**config.mk**
```make
export PLATFORM = asap7
export DESIGN_NAME = game_scheduler
export DESIGN_NICKNAME = d
export VERILOG_FILES = /design/src/rtl/game_scheduler.sv
export SDC_FILE = /design/constraint.sdc
export NUM_CORES = 1
export LEC_CHECK = 0
export ABC_AREA = 1
export BUFFER_PORTS_ARGS = -buffer_cell BUFx4_ASAP7_75t_R
export CAP_MARGIN = 20
export CORE_AREA = 1 1 9 9.2
export CORNER = TC
export CTS_CLUSTER_SIZE = 10
export DETAILED_ROUTE_END_ITERATION = 12
export DIE_AREA = 0 0 10 10.2
export GPL_TIMING_DRIVEN = 0
export PLACE_DENSITY = 0.77
export SYNTH_ARGS = -nofsm -noshare
export SYNTH_HDL_FRONTEND = slang
export SYNTH_SLANG_ARGS = --single-unit
```
**constraint.sdc**
```tcl
# times in ps, capacitances in fF
create_clock -name clk -period 390 [get_ports clk]
set_clock_uncertainty 5 [all_clocks]
set_input_delay 78 -clock clk [delete_from_list [all_inputs] [get_ports clk]]
set_output_delay 78 -clock clk [all_outputs]
set_load 10 [all_outputs]
```
**src/rtl/game_scheduler.sv**
```systemverilog
// Snake game step scheduler: synchronises buttons, queues turns, paces steps off
// the frame pulse and hands each step to the game engine with a request/done handshake.
module game_scheduler #(
    parameter int unsigned FRAMES_INIT = 8,
    parameter int unsigned FRAMES_MIN  = 2
) (
    input  logic       clk,
    input  logic       rst,
    input  logic       i_frame,
    input  logic       i_up,
    input  logic       i_down,
    input  logic       i_left,
    input  logic       i_right,
    input  logic       i_restart,
    input  logic       i_step_done,
    input  logic       i_eat,
    input  logic       i_failure,
    input  logic       i_success,
    output logic       o_step,
    output logic [1:0] o_dir,
    output logic       o_clear,
    output logic [1:0] o_state
);

    localparam int unsigned PW = $clog2(FRAMES_INIT + 1);
    localparam logic [PW-1:0] P_INIT = PW'(FRAMES_INIT);
    localparam logic [PW-1:0] P_MIN  = PW'(FRAMES_MIN);

    typedef enum logic [1:0] {
        S_IDLE = 2'd0,
        S_RUN  = 2'd1,
        S_WAIT = 2'd2,
        S_OVER = 2'd3
    } state_e;

    logic [4:0] btn_raw, sync1_q, sync2_q, prev_q, btn_edge;

    state_e        state_q, state_d;
    logic          step_q, step_d;
    logic [1:0]    dir_q, dir_d;
    logic          clear_q, clear_d;
    logic [PW-1:0] period_q, period_d;
    logic [PW-1:0] cnt_q, cnt_d;
    logic [1:0]    q0_q, q0_d, q1_q, q1_d;
    logic [1:0]    qcnt_q, qcnt_d;
    logic          pend_q, pend_d;
    logic          reissue_q, reissue_d;

    logic          dir_evt;
    logic [1:0]    dir_new;
    logic          due, pop, dir_ok;
    logic [1:0]    ref_dir;

    assign btn_raw  = {i_restart, i_right, i_left, i_down, i_up};
    assign btn_edge = sync2_q & ~prev_q;

    always_ff @(posedge clk) begin
        if (rst) begin
            sync1_q <= '0;
            sync2_q <= '0;
            prev_q  <= '0;
        end else begin
            sync1_q <= btn_raw;
            sync2_q <= sync1_q;
            prev_q  <= sync2_q;
        end
    end

    always_comb begin
        dir_evt = |btn_edge[3:0];
        dir_new = 2'd3;
        if (btn_edge[0])      dir_new = 2'd0;
        else if (btn_edge[1]) dir_new = 2'd1;
        else if (btn_edge[2]) dir_new = 2'd2;
    end

    always_ff @(posedge clk) begin
        if (rst) begin
            state_q   <= S_IDLE;
            step_q    <= 1'b0;
            dir_q     <= 2'd3;
            clear_q   <= 1'b0;
            period_q  <= P_INIT;
            cnt_q     <= '0;
            q0_q      <= '0;
            q1_q      <= '0;
            qcnt_q    <= '0;
            pend_q    <= 1'b0;
            reissue_q <= 1'b0;
        end else begin
            state_q   <= state_d;
            step_q    <= step_d;
            dir_q     <= dir_d;
            clear_q   <= clear_d;
            period_q  <= period_d;
            cnt_q     <= cnt_d;
            q0_q      <= q0_d;
            q1_q      <= q1_d;
            qcnt_q    <= qcnt_d;
            pend_q    <= pend_d;
            reissue_q <= reissue_d;
        end
    end

    always_comb begin
        state_d   = state_q;
        step_d    = step_q;
        dir_d     = dir_q;
        clear_d   = 1'b0;
        period_d  = period_q;
        cnt_d     = cnt_q;
        q0_d      = q0_q;
        q1_d      = q1_q;
        qcnt_d    = qcnt_q;
        pend_d    = pend_q;
        reissue_d = 1'b0;
        due       = 1'b0;
        pop       = 1'b0;
        dir_ok    = 1'b0;
        ref_dir   = dir_q;

        if (btn_edge[4]) begin
            clear_d  = 1'b1;
            state_d  = S_IDLE;
            step_d   = 1'b0;
            dir_d    = 2'd3;
            period_d = P_INIT;
            cnt_d    = '0;
            qcnt_d   = '0;
            pend_d   = 1'b0;
        end else begin
            case (state_q)
                S_IDLE: begin
                    if (dir_evt) begin
                        dir_d   = dir_new;
                        state_d = S_RUN;
                        cnt_d   = '0;
                    end
                end
                S_RUN, S_WAIT: begin
                    if (i_failure || i_success) begin
                        state_d = S_OVER;
                        step_d  = 1'b0;
                        qcnt_d  = '0;
                        pend_d  = 1'b0;
                    end else begin
                        // >= rather than == so a period shrunk below the count still wraps
                        if (i_frame) begin
                            due   = (cnt_q >= period_q - PW'(1));
                            cnt_d = due ? '0 : cnt_q + PW'(1);
                        end
                        if (i_eat)
                            period_d = (period_q > P_MIN) ? period_q - PW'(1) : P_MIN;

                        if (state_q == S_RUN) begin
                            if (due) begin
                                pop     = 1'b1;
                                step_d  = 1'b1;
                                state_d = S_WAIT;
                            end
                        end else begin
                            if (due)
                                pend_d = 1'b1;
                            // A pending step is re-issued one cycle after the ack so o_step shows a low cycle
                            if (reissue_q) begin
                                pop    = 1'b1;
                                step_d = 1'b1;
                            end else if (i_step_done) begin
                                step_d = 1'b0;
                                if (pend_q || due) begin
                                    pend_d    = 1'b0;
                                    reissue_d = 1'b1;
                                end else begin
                                    state_d = S_RUN;
                                end
                            end
                        end

                        if (pop && qcnt_q != 2'd0) begin
                            dir_d  = q0_q;
                            q0_d   = q1_q;
                            qcnt_d = qcnt_q - 2'd1;
                        end

                        if (qcnt_d == 2'd2)      ref_dir = q1_d;
                        else if (qcnt_d == 2'd1) ref_dir = q0_d;
                        else                     ref_dir = dir_d;

                        dir_ok = dir_evt && (dir_new != ref_dir) &&
                                 (dir_new != (ref_dir ^ 2'b01)) && (qcnt_d != 2'd2);
                        if (dir_ok) begin
                            if (qcnt_d == 2'd0) q0_d = dir_new;
                            else                q1_d = dir_new;
                            qcnt_d = qcnt_d + 2'd1;
                        end
                    end
                end
                default: ;
            endcase
        end
    end

    assign o_step  = step_q;
    assign o_dir   = dir_q;
    assign o_clear = clear_q;
    assign o_state = state_q;

endmodule

```
Word level (Yosys, flattened, before mapping)
Cells that the tools add are included.

word-level totals
  register bits after elaboration = 37
  bits of input ports = 12
  word-level logic and storage cells = 125

cells by class
  add/subtract/negate cells = 4
  reductions and logical operators = 23
  bitwise logic cells = 8
  multiplexer cells = 58
  magnitude comparators = 2
  eq/ne operators = 16

operators with widths
  kind                                                                              number
  2-bit 2-to-1 mux                                                                  26
  1-bit 2-to-1 mux                                                                  24
  4-bit 2-to-1 mux                                                                  5
  4-bit != test (second input constant)                                             4
  3-bit AND reduction                                                               4
  2-bit != test (second input constant)                                             5
  2-bit case mux with 2 select lines                                                2
  4-bit case mux with 2 select lines                                                1
  7-bit OR reduction                                                                1
  1-bit NOT                                                                         6
  6-bit AND reduction                                                               1
  5-bit bitwise AND                                                                 1
  5-bit NOT                                                                         1
  5-bit AND reduction                                                               1
  4-bit by 1-bit adder with 4-bit output (second input constant)                    1
  2-bit by 1-bit equality test with 1-bit output (second input constant)            2
  2-bit equality test (second input constant)                                       2
  4-bit >= comparator                                                               1
  4-bit by 2-bit greater-than comparator with 1-bit output (second input constant)  1
  1-bit logical AND                                                                 4
  2-bit zero test                                                                   2
  2-bit != test                                                                     2
  4-bit AND reduction                                                               1
  2-bit nonzero test                                                                2
  other kinds (9)                                                                   11

Depth between registers and ports, before layout
  depth after elaboration = 28
  depth in mapped cells = 18
  gate-level depth less buffers = 17

Least setup slack after synthesis
No wires, ideal clock.

  kind = register -> register
  from = register state_q[1], in the netlist o_state[1]
  to = register cnt_q[1]
  data required time = 364.8 ps
  slack = -42.9 ps
  stages on the path, launching flop included = 12
  arrival time = 407.7 ps
  cells stage by stage = DFFHQNx1 INVx1 NOR2x2 NOR2x1 NOR2x1 INVx1 AND2x2 AO21x1 INVx1 AO21x1 INVx1 OA211x2

on the way
  cells in the longest elaborated chain, start to end = 4
  elaborated cells between the ends (all ways) = 10
  classes of those cells = 5 x eq/ne; 1 x mux; 4 x reduce/logical

ends and longest elaborated chain
  item                                                                                          line  source
  from (decl)                                                                                   38    state_e state_q, state_d;
  from (signal assigned)                                                                        91    state_q <= state_d;
  2-bit by 1-bit equality test with 1-bit output / 2-bit equality test (equally long branches)  132   case (state_q)
  2-bit OR reduction                                                                            132
  2-bit != test (no line) / 2-bit nonzero test (equally long branches)                          --
  4-bit AND reduction (no line)                                                                 --
  to (signal assigned)                                                                          96    cnt_q <= cnt_d;
  to (decl)                                                                                     43    logic [PW-1:0] cnt_q, cnt_d;

Parallel ways exist; a longest one is shown, timed or not.
A chain may end at the register's enable or synchronous reset.

Final worst setup path
  from = register period_q[0]
  to = register q0_q[0]

on the way
  cells in the longest elaborated chain, start to end = 27
  elaborated cells between the ends (all ways) = 35
  classes of those cells = 1 x add/sub; 1 x order compare; 5 x eq/ne; 22 x mux; 1 x bitwise; 5 x reduce/logical

ends and longest elaborated chain
  item                                                       line      source
  from (decl)                                                42        logic [PW-1:0] period_q, period_d;
  from (signal assigned)                                     95        period_q <= period_d;
  4-bit by 1-bit subtractor with 4-bit output (*)            149       due = (cnt_q >= period_q - PW'(1));
  4-bit >= comparator (*)                                    149
  1-bit 2-to-1 mux (*)                                       148       if (i_frame) begin
  1-bit 2-to-1 mux (*)                                       141       if (i_failure || i_success) begin
  1-bit 2-to-1 mux (*)                                       132
  1-bit 2-to-1 mux (*)                                       122       if (btn_edge[4]) begin
  1-bit 2-to-1 mux (*)                                       156       if (due) begin
  1-bit 2-to-1 mux (*)                                       155       if (state_q == S_RUN) begin
  [11 not listed]                                            --
  2-bit 2-to-1 mux                                           141
  2-bit 2-to-1 mux                                           132
  2-bit 2-to-1 mux                                           122
  2-bit != test / 1-bit NOT (equally long branches)          --
  1-bit logical AND / 2-bit != test (equally long branches)  189, 190
  1-bit logical AND                                          189       dir_ok = dir_evt && (dir_new != ref_dir) &&
  1-bit logical AND                                          190       (dir_new != (ref_dir ^ 2'b01)) && (qcnt_d != 2'd2);
  2-bit 2-to-1 mux (*)                                       191       if (dir_ok) begin
  to (signal assigned)                                       97        q0_q <= q0_d;
  to (decl)                                                  44        logic [1:0] q0_q, q0_d, q1_q, q1_d;

Mark *: on every way between the ends. The rest lies on a longest branch, timed or not. The select of a mux whose other input is x is not followed.

==> metrics.yaml <==
run:
  max_cap_violations: 0
drt:
  dr_total_vias: 2280
  dr_wl_m4_um: 36
  ant_nets: 0
  drt-total-wl_um: 541
  wire_per_inst_um: 1.41
  vias_per_cell: 5.95
  m3_length_um: 280
  drt_iter0_markers: 35
  drc_errors: 0
  dr.pass1.iters: 3
  wl_m2_um: 215
sta:
  fin_crit_ps: 432
  maxSlewViolCount: 0
  rsz0062_at_grt: "true"
  finalHoldViolCount: 0
  setup_viol: 9
  min_period_over_period_pct: 111
  finalWorstSetupSlack_ps: -42.2
  whs_ps: 31.7
  tightest_slew_ps: 93.5
  slew_headroom_pct: 70.8
  fmax_mhz: 2310
  finalSetupTns_ps: -267
synth:
  yosys_register_bits: 37
  synth_cells: 282
  synth_warnings: 1
  syn_area_um2: 34.2
  syn_area_per_cell_um2: 0.121
  syn_nets: 294
  seq_area_frac_synth_pct: 31.6
  yosys.cell_types.count: 28
cells_and_area:
  n_fill_cell: 341
  regArea_um2: 10.8
  multi_input_area_um2: 20.6
  area_growth_pct: 18.7
  antenna_cells: 0
  nets: 334
  final_common_cell: "INVx1"
  layout_common_cells: "41 x INVx1, 37 x DFFHQNx1, 35 x NOR2x1"
  drive_above_1_share_pct: 31.3
place:
  io_buffers: 17
  hpwl_um: 416
  gp_congestion: 0.576
  pre_cts_ws_ps: -48.0
global_route:
  gr-usage-all-layers_pct: 6.89
  grt_pass1_wl_um: 919
  grt_pass1_vias: 2157
  grt_max_degree: 15
  gr-total-overflow: 0
power:
  power_frac_clock_pct: 22.3
  power.switching_uw: 161
  p_seq_share_pct: 34.4
  p_per_area_nw_per_um2: 9650
  p_sw_share_pct: 41.0
  irDropWorstVdd_mv: 3.11
  pwr-share-comb_pct: 43.3
  p_leak_uw: 0.0401
  internal_power_uw: 231
clock_tree:
  numCtsBuffers: 5
  clockBufferDepth: 2
  cts_tree: "done"
  clock_latency_ps: 56
  cts-root-buf: "BUFx2"
  clock-sinks: 37
  cts.clk_slew.worst_paths_ps: 42
  cts_hold_buf: 0
  htree_num_levels: 2
run_status:
  violations: "negative setup slack"
  outcome: "finished with violations"
setup_path:
  cp_max_fo: 5
  r2r_slack_ps: -42
  worstPathArrival_ps: 476
  required_ps: 433
  critPathKind: "flop to flop"
  worst_setup_path_end_kind: "flop"
  cp-start-kind: "flop"
floorplanning:
  rows: 30
  die_y_um: 10.2
  fp.dieW_um: 10
  io_pins: 18
  die_area_um2: 102
  initial_utilization_pct: 53.1
  coreArea_um2: 64.3
min_path:
  min_path_type: "input pin to flop"
==> synth_stat cells <==
master    count  area, µm²
AO221x1       1      0.146
OA21x2        8      0.816
INVx4         1     0.0875
XOR2x2        2      0.321
OAI21x1      21       2.45
BUFx2         1     0.0729
AOI211x1      1      0.175
NAND3x1       3      0.481
NOR2x2        6      0.875
DFFHQNx1     37       10.8
INVx1        43       1.88
AND2x4        1      0.146
MAJx2         1      0.131
NOR3x1        3      0.481
AND3x1        2      0.175
AND5x1        1      0.117
AO21x1       16       1.40
NAND2x2       5      0.729
NAND3x2       1      0.292
OA211x2       8      0.933
INVx2         3      0.175
AND2x2       14       1.22
BUFx12f       2      0.525
BUFx6f        2      0.292
NAND2x1      30       2.62
NOR2x1       36       3.15
OR3x1         6      0.525
AOI21x1      27       3.15
==> critical path, cell delays in order, from the launching register on <==
cell and delay [ps]:
DFFHQNx1 65, BUFx12 34, NAND2x2 18, NOR2x2 18, OAI21x1 16, NAND2x1 12
NOR3x1 19, OAI21x1 16, AOI21x1 33, AOI21x1 21, NOR2x1 29, AOI21x1 32
NAND3x2 31, AOI21x1 25, OAI21x1 18, OAI21x1 16, NOR2x2 11
==> through the flow <==
stage / power, µW / area (µm²) / util, % / cells
after floorplan: 281 / 34.3 / - / 282
after global placement: 303 / 37.8 / 58.8 / 359
after detailed placement: 304 / 37.8 / 58.8 / 359
after CTS: 390 / 39.5 / 61.5 / 373
after global routing: 403 / 40.6 / 63.1 / 383
final: 392 / 40.6 / 63.1 / 383
==> what timing repair did <==
action,4_1_cts,5_1_grt
pin swaps,5,16
setup buffers,6,9
gates resized for setup,0,3
cloned,0,1
setup endpoints to repair,8,12
==> power by group through the flow <==
stage | combinational [µW] | sequential, µW | clock, µW
final | 169 | 135 | 87.3
after global routing | 177 | 135 | 91.5
after CTS | 167 | 135 | 88.5
after detailed placement | 164 | 140 | 0
after global placement | 163 | 140 | 0
after floorplan | 141 | 140 | 0
==> cell type report <==
cell class	count	area share [%]
multi-input combinational	193	50.8
sequential	37	26.6
timing repair buffer	33	7.84
inverter	47	5.36
tap	60	4.31
buffer	5	2.12
clock buffer	6	1.98
clock inverter	2	1.04
==> final timing paths <==
check,to,cells after the start,startpoint
max,q0_q[0],16,period_q[0]
min,prev_q[4],2,rst
max reg2reg,q0_q[0],16,period_q[0]
min reg2reg,sync2_q[3],1,sync1_q[3]
==> metal layers <==
metal | track usage [%] | part of all wire, % | vias to the layer above
M7 | 0 | 0 | -
M6 | 0 | 0 | 0
M5 | 1.50 | 1.5 | 0
M4 | 2.24 | 6.7 | 10
M3 | 14.5 | 52 | 74
M2 | 15.0 | 40 | 1213
M1 | - | - | 983
==> cells by family (layout without fill, tap and decap cells) <==
logic type / count (synthesis) / in the layout / share of synthesized area, %
DFF: 37 / 37 / 31.6
and+or+nand+nor: 108 / 108 / 31.7
adders and majority gates: 1 / 1 / 0.384
AOI/OAI and AO/OA: 82 / 82 / 26.5
buffers and inverters: 52 / 93 / 8.88
xor gates and xnor gates: 2 / 2 / 0.939
==> sequential cells by signal, summed over array words and instances, names as in the netlist <==
name / cells
cnt_q: 4
o_clear: 1
o_dir: 2
o_state: 2
o_step: 1
pend_q: 1
period_q: 4
prev_q: 5
q0_q: 2
q1_q: 2
qcnt_q: 2
reissue_q: 1
sync1_q: 5
sync2_q: 5
Power figures use the tool's default switching activity.
